===== config.mk =====
export PLATFORM = ihp-sg13g2
export DESIGN_NAME = shift_register_ser
export DESIGN_NICKNAME = d
export VERILOG_FILES = /design/src/rtl/shift_register_ser.sv
export SDC_FILE = /design/constraint.sdc
export NUM_CORES = 1
export LEC_CHECK = 0
export BUFFER_PORTS_ARGS = -buffer_cell sg13g2_buf_2
export CAP_MARGIN = 20
export CORE_AREA = 20 20 83 86
export CTS_CLUSTER_DIAMETER = 50
export CTS_CLUSTER_SIZE = 4
export DETAILED_ROUTE_END_ITERATION = 8
export DIE_AREA = 0 0 103 106
export PLACE_DENSITY = 0.57
export RECOVER_POWER = 25
export SLEW_MARGIN = 20
export SYNTH_ARGS = -nofsm -noshare
export SYNTH_HDL_FRONTEND = slang
export SYNTH_SLANG_ARGS = --single-unit

===== constraint.sdc =====
create_clock -name i_clk -period 0.8 [get_ports i_clk]
set_clock_uncertainty 0.1 [all_clocks]
set_input_delay 0.16 -clock i_clk [delete_from_list [all_inputs] [get_ports i_clk]]
set_output_delay 0.16 -clock i_clk [all_outputs]
set_load 0.05 [all_outputs]

===== src/rtl/shift_register_ser.sv =====
// Parallel-to-serial shifter: SHIFT_NUM-bit words in over valid/ready, emitted LSB first.
// A one-word holding buffer keeps consecutive words contiguous on the serial line.
module shift_register_ser #(
  parameter int unsigned SHIFT_NUM = 4,
  parameter logic        IDLE_BIT  = 1'b0
) (
  input  logic                 i_clk,
  input  logic                 i_rst_n,
  input  logic [SHIFT_NUM-1:0] i_data,
  input  logic                 i_valid,
  output logic                 o_ready,
  output logic                 o_data,
  output logic                 o_frame,
  output logic                 o_busy
);

  localparam int unsigned     CntW    = $clog2(SHIFT_NUM + 1);
  localparam logic [CntW-1:0] LastCnt = CntW'(SHIFT_NUM - 1);

  localparam logic [0:0] StIdle  = 1'b0;
  localparam logic [0:0] StShift = 1'b1;

  logic [0:0]           state_q, state_d;
  logic [SHIFT_NUM-1:0] hold_q, hold_d;
  logic                 hold_full_q, hold_full_d;
  // One spare MSB so the next bit is always sh_q[1], even for SHIFT_NUM=1.
  logic [SHIFT_NUM:0]   sh_q, sh_d;
  logic [CntW-1:0]      bit_cnt_q, bit_cnt_d;
  logic                 data_q, data_d;
  logic                 frame_q, frame_d;

  logic last, load, accept;

  always_comb begin
    last    = (state_q == StShift) && (bit_cnt_q == LastCnt);
    load    = hold_full_q && ((state_q == StIdle) || last);
    o_ready = !hold_full_q || load;
    accept  = i_valid && o_ready;
    o_busy  = (state_q == StShift) || hold_full_q;
    o_data  = data_q;
    o_frame = frame_q;
  end

  always_comb begin
    hold_d      = hold_q;
    hold_full_d = hold_full_q;
    if (accept) begin
      hold_d      = i_data;
      hold_full_d = 1'b1;
    end else if (load) begin
      hold_full_d = 1'b0;
    end
  end

  always_comb begin
    state_d   = state_q;
    sh_d      = sh_q;
    bit_cnt_d = bit_cnt_q;
    data_d    = data_q;
    frame_d   = frame_q;
    if (load) begin
      sh_d      = {1'b0, hold_q};
      data_d    = hold_q[0];
      frame_d   = 1'b1;
      bit_cnt_d = '0;
      state_d   = StShift;
    end else if (last) begin
      state_d   = StIdle;
      data_d    = IDLE_BIT;
      frame_d   = 1'b0;
      bit_cnt_d = '0;
    end else if (state_q == StShift) begin
      data_d    = sh_q[1];
      sh_d      = sh_q >> 1;
      frame_d   = 1'b0;
      bit_cnt_d = bit_cnt_q + 1'b1;
    end
  end

  always_ff @(posedge i_clk or negedge i_rst_n) begin
    if (!i_rst_n) begin
      state_q     <= StIdle;
      hold_q      <= '0;
      hold_full_q <= 1'b0;
      sh_q        <= '0;
      bit_cnt_q   <= '0;
      data_q      <= IDLE_BIT;
      frame_q     <= 1'b0;
    end else begin
      state_q     <= state_d;
      hold_q      <= hold_d;
      hold_full_q <= hold_full_d;
      sh_q        <= sh_d;
      bit_cnt_q   <= bit_cnt_d;
      data_q      <= data_d;
      frame_q     <= frame_d;
    end
  end

endmodule


==> out/qor.txt, run 1 <==
worst skew pair latency: 0.17 ns
Critical Path Fanout Max: 2
detailed placement HPWL: 1.42 mm
pwr/cell area: 1860 mW/mm^2
worst setup margin: -0.200 ns
number of hold buffers added after cts: 0
max-slew violations: 0
Max VDD drop: 14.8 mV
fin area: 0.00148 mm^2
GR Overflow Total: 0
# fillers: 242
Peak Freq: 1.00 GHz
post-synthesis register bit count: 14
antenna fix cells: 0
critical path arrival: 0.74 ns
Leakage Power: 150 nW
Final nets: 95
number of buffers added on ports: 10
critical path cell sequence: nand3b_1, buf_4, nand2_2, buf_8
Synth Cell Area: 0.00114 mm^2
largest net degree at the start of global routing: 9
# Taps: 0
Die Height: 106 um
initial antenna violation count: 0
Cells after Synth: 55
Crit Path Category: flop to output pin
Buf/Inv on CP: 2
vias per cell: 5.33
Setup-failing EPs final: 15
violated checks: setup timing
Final Critical Period: 1.00 ns
DIE AREA: 0.0109 mm^2
Clk pin slew, worst setup/hold paths: 0.08 ns
clk root buf: buf_2
Tcrit/Tclk final: 125%
Fin. Hold Viols: 0
Core Box Area: 0.00377 mm^2
share of layout cells above drive strength 1: 34.5%
reg-to-reg setup timing slack: -0.19 ns
Critical Path Sink Type: output pin
Sink Count: 14
critical path's slowest cell: dfrbpq_1
width of the die: 103 um
vias in the first global route: 490
gpl congestion: 0.489
GRT Resource Usage Total: 2.52%
status: complete, but fails checks
register area share after synthesis: 60.0%
DR iter-0 viols: 8
row count: 16
drt drc: 0
Synth cell types: 17
commonest non-fill, non-tap cell in the layout: buf_1
max cap viols: 0
unrepaired setup endpoints after global routing: true
CTS buffer count: 3
H-Tree Level Count: 1
Crit path required time: 0.54 ns
Synth Warn #: 1
Final ANT Viol Nets: 0
Worst path top cell family by delay: buffers and inverters
wire per inst: 21.1 um
first-pass GRT wire length: 2.98 mm
DR vias: 464
Worst path max stage delay: 0.19 ns
drt pass-1 iters: 4
maximum clock path buffer count: 2
commonest cells after routing, fill and taps aside: 16 x buf_1, 11 x buf_2, 9 x mux2_1, 9 x dfrbpq_1, 8 x nand2_1
Max transition margin: 90.2%
# IOs: 11
Slew @ Worst Pin: 0.245 ns
Routed WL: 1.84 mm
synthesized net count: 62
Avg Cell Area, Syn: 20.8 um^2
placement-stage cell area: 0.00135 mm^2
max-fanout violation count: 0
Tot Pwr: 2.76 mW
synthesis-to-finish area growth: 29.7%
CTS tree: built
Worst setup SP type: flop
min-delay worst type: primary input to flop
Starting Density: 30.3%
[state kept, by name, indices dropped and copies added (netlist names)]
register,count
bit_cnt_q,3
o_data,1
hold_q,4
hold_full_q,1
o_frame,1
state_q,1
sh_q,3
[metal layers]
layer / track usage (%) / wire length, um / up-vias
Metal5: 0 / 0 / -
Metal4: 0 / 4 / 0
Metal3: 4.38 / 824 / 2
Metal2: 5.93 / 1010 / 201
Metal1: - / - / 261
[report_power, final]
part	internal (mW)	switching, mW
logic	0.595	0.494
registers	1.34	0.0984
clock network	0.0894	0.135
[path summary, 6_finish.rpt]
path                       depth (start not counted)                startpoint                       to
hold / removal                                     3                   i_valid  hold_full_q$_DFFE_PN0P_
min in group asynchronous                          1                   i_rst_n      state_q$_DFFE_PN0P_
max in group asynchronous                          2                   i_rst_n      sh_q[3]$_DFFE_PN0P_
setup reg to reg                                   4  bit_cnt_q[2]$_DFFE_PN0P_    hold_q[0]$_DFFE_PN0P_
hold reg to reg                                    2       sh_q[3]$_DFFE_PN0P_      sh_q[3]$_DFFE_PN0P_
setup / recovery                                   4  bit_cnt_q[2]$_DFFE_PN0P_                  o_ready
[cell usage after synthesis (all sizes together)]
master,n,area [um^2]
mux2,9,163
a21o,1,12.7
or3,1,14.5
nor2b,2,18.1
inv,5,27.2
a22oi,1,10.8
dfrbpq,14,686
buf,2,38.1
nor2,1,7.26
nand3,2,18.1
o21ai,4,36.3
nand3b,1,12.7
a21oi,2,23.6
and2,1,9.07
nand2,9,65.3
[logic make-up after synthesis]
family / synth area share [%]
AO/OA/AOI/OAI: 7.30
buffers and inverters: 5.71
flip-flops: 60.0
multiplexers: 14.3
AND/OR/NAND/NOR: 12.7
[what timing repair did]
action	in CTS	in global routing
setup buffers	3	3
gates resized for setup	7	9
setup endpoints to repair	15	18
pin swaps	0	2
[worst register-to-register path, stage by stage (launching register included)]
cell and delay, ns:
dfrbpq_1 0.19, nand3b_1 0.14, buf_1 0.13, a21oi_2 0.14
mux2_1 0.18
[cell type report]
cell class                 instances  area [um^2]  share of cell area (%)
timing repair buffer              30          319                    21.5
multi-input combinational         34          403                    27.2
sequential                        14          695                    46.9
clock buffer                       4         34.5                    2.33
inverter                           5         30.8                    2.08
[per-stage QoR]
stage                     TNS (ns)  hold WS [ns]  setup WS [ns]  cells  utilization, %
final                        -1.79        0.0668         -0.200     87            39.3
after global routing         -2.65        0.0495         -0.266     87            39.3
after CTS                    -1.89        0.0610         -0.221     85            37.9
after detailed placement    -0.660         0.175         -0.104     79            35.9
after global placement      -0.702         0.172        -0.0988     79            35.9
after floorplan             -0.360         0.154        -0.0769     55               -
Note: power is estimated with default switching activity, not from simulation.
==> run 2: changes to the inputs <==
--- a/config.mk
+++ b/config.mk
@@ -5,7 +5,7 @@
 export SDC_FILE = /design/constraint.sdc
 export NUM_CORES = 1
 export LEC_CHECK = 0
-export BUFFER_PORTS_ARGS = -buffer_cell sg13g2_buf_2
+export BUFFER_PORTS_ARGS = -buffer_cell sg13g2_buf_1
 export CAP_MARGIN = 20
 export CORE_AREA = 20 20 83 86
 export CTS_CLUSTER_DIAMETER = 50
==> out/qor.txt, run 2 (synthesis results as in run 1) <==
pwr/cell area: 1910 mW/mm^2
commonest non-fill, non-tap cell in the layout: buf_1
critical path arrival: 0.73 ns
violated checks: setup timing
Tcrit/Tclk final: 124%
Fin. Hold Viols: 0
Worst setup SP type: flop
max-slew violations: 0
H-Tree Level Count: 1
Core Box Area: 0.00377 mm^2
sw frac: 26.8%
detailed placement HPWL: 1.50 mm
worst skew pair latency: 0.18 ns
cell-internal power: 2.11 mW
Routed WL: 1.96 mm
Die Height: 106 um
Sink Count: 14
Starting Density: 30.3%
sw power: 0.773 mW
# IOs: 11
Worst path top cell family by delay: buffers and inverters
placement-stage cell area: 0.00133 mm^2
# Taps: 0
Worst path max stage delay: 0.19 ns
Stages on worst setup path: 4
Peak Freq: 1.01 GHz
Leakage Power: 149 nW
worst hold slack: 0.0504 ns
DIE AREA: 0.0109 mm^2
drt drc: 0
max reg flops: 4
Max VDD drop: 18.4 mV
GR Overflow Total: 0
gpl congestion: 0.490
commonest cells after routing, fill and taps aside: 22 x buf_1, 10 x dfrbpq_1, 9 x mux2_1
share of layout cells above drive strength 1: 29.5%
critical path cell sequence: nand3b_1, buf_2, nand2_2, buf_8
Non-Filler Instances: 88
largest net degree at the start of global routing: 9
Crit path required time: 0.54 ns
setup TNS: -1.51 ns
max cap viols: 0
post-layout util: 39.9%
critical path's slowest cell: dfrbpq_1
min-delay worst type: primary input to flop
Clk pin slew, worst setup/hold paths: 0.09 ns
max-fanout violation count: 0
number of buffers added on ports: 10
GRT Resource Usage Total: 2.73%
vias per cell: 5.15
CTS tree: built
Largest Register: hold_q
number of hold buffers added after cts: 0
width of the die: 103 um
maximum clock path buffer count: 2
wire per inst: 22.2 um
clk root buf: buf_2
Buf/Inv on CP: 2
Final ANT Viol Nets: 0
DR iter-0 viols: 12
fin area: 0.00151 mm^2
Post-Place Cells: 76
vias in the first global route: 490
R2R depth: 4
Hold Crit Depth: 3
drt pass-1 iters: 2
reg-to-reg setup timing slack: -0.16 ns
Slew @ Worst Pin: 0.146 ns
antenna fix cells: 0
worst setup margin: -0.193 ns
DR vias: 453
Critical Path Sink Type: output pin
Max transition margin: 94.2%
Final nets: 96
Final Critical Period: 0.993 ns
Setup-failing EPs final: 14
Crit Path Category: flop to output pin
initial antenna violation count: 0
clock share of power: 8.2%
part of the power in combinational logic: 41.6%
sequential share of power: 50.2%
# fillers: 245
status: complete, but fails checks
top flop regs: hold_q x4, bit_cnt_q x3, sh_q x3
CTS buffer count: 3
row count: 16
unrepaired setup endpoints after global routing: true
first-pass GRT wire length: 3.12 mm
Critical Path Fanout Max: 2
synthesis-to-finish area growth: 31.7%
run 2: cell types whose count changed in the layout (fill, tap and decap cells not counted), sizes merged:
cell  previous run  this run
buf             34        35
run 2: area by class of cell:
type,instances,area [um^2],area share (%)
clock buffers,4,34.5,2.29
repair buffers,31,336,22.3
flip-flops and latches,14,693,46.0
multi-input cells,34,412,27.3
inverters,5,30.8,2.05
run 2: metal layers:
layer	part of all wire, %	global-route usage, %	vias up	wire (um)
Metal1	-	-	263	-
Metal2	58	6.62	188	1130
Metal3	42	4.58	2	814
Metal4	0.41	0	0	8
Metal5	0	0	-	0
run 2: what timing repair did:
| item | 4_1_cts | 5_1_grt |
|---|---|---|
| endpoints found under the hold margin | 0 | 0 |
| setup buffers | 7 | 4 |
| setup endpoints to repair | 18 | 18 |
| pin swaps | 1 | 2 |
| gates cloned | 0 | 0 |
| resized for setup | 6 | 12 |
run 2: stage by stage:
step | worst slack [ns] | power [mW]
CTS | -0.207 | 2.75
floorplan | -0.0769 | 2.12
global route | -0.272 | 3.03
finish | -0.193 | 2.88
global placement | -0.148 | 2.41
detailed placement | -0.175 | 2.44
run 2: power groups by stage:
stage / clock, mW / combinational, mW / sequential [mW]
global placement: 0 / 0.957 / 1.46
CTS: 0.231 / 1.08 / 1.44
floorplan: 0 / 0.622 / 1.50
global route: 0.263 / 1.29 / 1.47
detailed placement: 0 / 0.978 / 1.46
finish: 0.236 / 1.20 / 1.45
run 2: tightest hold or removal path: cells and delay by family:
family        cells  cell delay (ns)
buf+inv           2             0.10
simple gates      1             0.05
run 2: final timing paths:
path | start | endpoint
max in group asynchronous | i_rst_n | sh_q[2]$_DFFE_PN0P_
worst min-delay path | i_valid | hold_full_q$_DFFE_PN0P_
worst max-delay path | bit_cnt_q[2]$_DFFE_PN0P_ | o_ready
worst min register to register | hold_q[3]$_DFFE_PN0P_ | sh_q[3]$_DFFE_PN0P_
min in group asynchronous | i_rst_n | bit_cnt_q[0]$_DFFE_PN0P_
worst max register to register | bit_cnt_q[2]$_DFFE_PN0P_ | hold_q[0]$_DFFE_PN0P_
==> run 3: changes to the inputs <==
--- a/config.mk
+++ b/config.mk
@@ -14,6 +14,7 @@
 export DIE_AREA = 0 0 103 106
 export PLACE_DENSITY = 0.57
 export RECOVER_POWER = 25
+export REMOVE_ABC_BUFFERS = 1
 export SLEW_MARGIN = 20
 export SYNTH_ARGS = -nofsm -noshare
 export SYNTH_HDL_FRONTEND = slang
==> out/qor.txt, run 3 (synthesis results as in run 1) <==
status: complete, but fails checks
violated checks: setup timing
Critical Path Sink Type: flop
# Taps: 0
pwr/cell area: 1860 mW/mm^2
CTS buffer count: 3
Max VDD drop: 14.2 mV
Setup WS pre-CTS: -0.142 ns
clk root buf: buf_2
initial antenna violation count: 0
worst hold slack: 0.0590 ns
number of hold buffers added after cts: 0
drt drc: 0
unrepaired setup endpoints after global routing: true
synthesis-to-finish area growth: 30.8%
GR Overflow Total: 0
maximum clock path buffer count: 2
worst skew pair latency: 0.17 ns
Tcrit/Tclk final: 122%
worst setup margin: -0.179 ns
top flop regs: hold_q x4, bit_cnt_q x3, sh_q x3
drt pass-1 iters: 4
Critical Path Fanout Max: 4
Starting Density: 30.3%
Final nets: 95
Setup-failing EPs final: 13
first-pass GRT wire length: 3.17 mm
Max transition margin: 93.5%
Leakage Power: 152 nW
CTS tree: built
Sink Count: 14
GRT Resource Usage Total: 2.75%
max cap viols: 0
antenna fix cells: 0
DR iter-0 viols: 9
commonest non-fill, non-tap cell in the layout: buf_1
Crit Path Category: flop to flop
commonest cells after routing, fill and taps aside: 18 x buf_1, 12 x dfrbpq_1, 9 x mux2_1
detailed placement HPWL: 1.47 mm
H-Tree Level Count: 1
width of the die: 103 um
Final Critical Period: 0.979 ns
vias in the first global route: 524
largest net degree at the start of global routing: 8
number of buffers added on ports: 10
Routed WL: 1.91 mm
post-layout util: 39.6%
Final ANT Viol Nets: 0
min-delay worst type: primary input to flop
gpl congestion: 0.495
DIE AREA: 0.0109 mm^2
Crit path required time: 0.77 ns
Slew @ Worst Pin: 0.164 ns
Fin. Hold Viols: 0
wire per inst: 22.2 um
Peak Freq: 1.02 GHz
share of layout cells above drive strength 1: 29.1%
Core Box Area: 0.00377 mm^2
row count: 16
max reg flops: 4
Die Height: 106 um
max-slew violations: 0
Clk pin slew, worst setup/hold paths: 0.07 ns
Worst setup SP type: flop
Non-Filler Instances: 86
Largest Register: hold_q
setup TNS: -1.78 ns
vias per cell: 5.41
DR vias: 465
# IOs: 11
critical path arrival: 0.95 ns
max-fanout violation count: 0
Post-Place Cells: 78
==> run 3: changes by cell type in the layout (fill, tap and decap cells not counted) <==
cell	before	now
dfrbpq_2	4	2
buf_2	6	7
dfrbpq_1	10	12
buf_4	1	2
buf_1	22	18
inv_1	3	4
inv_2	2	1
==> run 3: metrics by stage <==
step	power, mW	instance area (um^2)
after floorplan	2.03	1100
after global placement	2.40	1360
after detailed placement	2.42	1360
after CTS	2.72	1450
after global routing	2.93	1500
final	2.78	1500
==> run 3: worst paths after layout <==
kind,startpoint,end,slack [ns],cells past startpoint
max in group asynchronous,i_rst_n,sh_q[1]$_DFFE_PN0P_,0.24,2
setup reg to reg,bit_cnt_q[2]$_DFFE_PN0P_,hold_q[1]$_DFFE_PN0P_,-0.18,4
min in group asynchronous,i_rst_n,bit_cnt_q[2]$_DFFE_PN0P_,0.13,1
hold reg to reg,bit_cnt_q[2]$_DFFE_PN0P_,bit_cnt_q[2]$_DFFE_PN0P_,0.18,1
setup / recovery,bit_cnt_q[2]$_DFFE_PN0P_,hold_q[1]$_DFFE_PN0P_,-0.18,4
hold / removal,i_valid,hold_full_q$_DFFE_PN0P_,0.06,3
==> run 3: cell type report <==
type	count	area, um^2
fillers	237	2280
flip-flops and latches	14	689
multi-input cells	34	412
repair buffers	30	337
inverters	5	29.0
clock buffers	3	27.2
==> run 3: timing repair <==
item	in CTS	in global routing
setup buffers	2	3
gates resized for setup	11	8
setup endpoints to repair	17	18
pin swaps	4	3
==> run 3: power breakdown <==
part | internal (mW) | total, mW | switching, mW
Clock | 0.0756 | 0.209 | 0.134
Combinational | 0.636 | 1.14 | 0.506
Sequential | 1.33 | 1.43 | 0.0984
Total | 2.04 | 2.78 | 0.738
==> run 3: routing by layer <==
metal   global-route usage (%)  wire length [um]  vias to the layer above
Metal5                       0                 0                        -
Metal4                       0                 4                        0
Metal3                    4.81               926                        2
Metal2                    6.39               978                      207
Metal1                       -                 -                      256
==> run 3: critical path, cell delays in order, from the launching register on <==
cell      delay [ns]
dfrbpq_1        0.19
nand3b_1        0.15
buf_2           0.12
a21oi_2         0.12
mux2_1          0.19
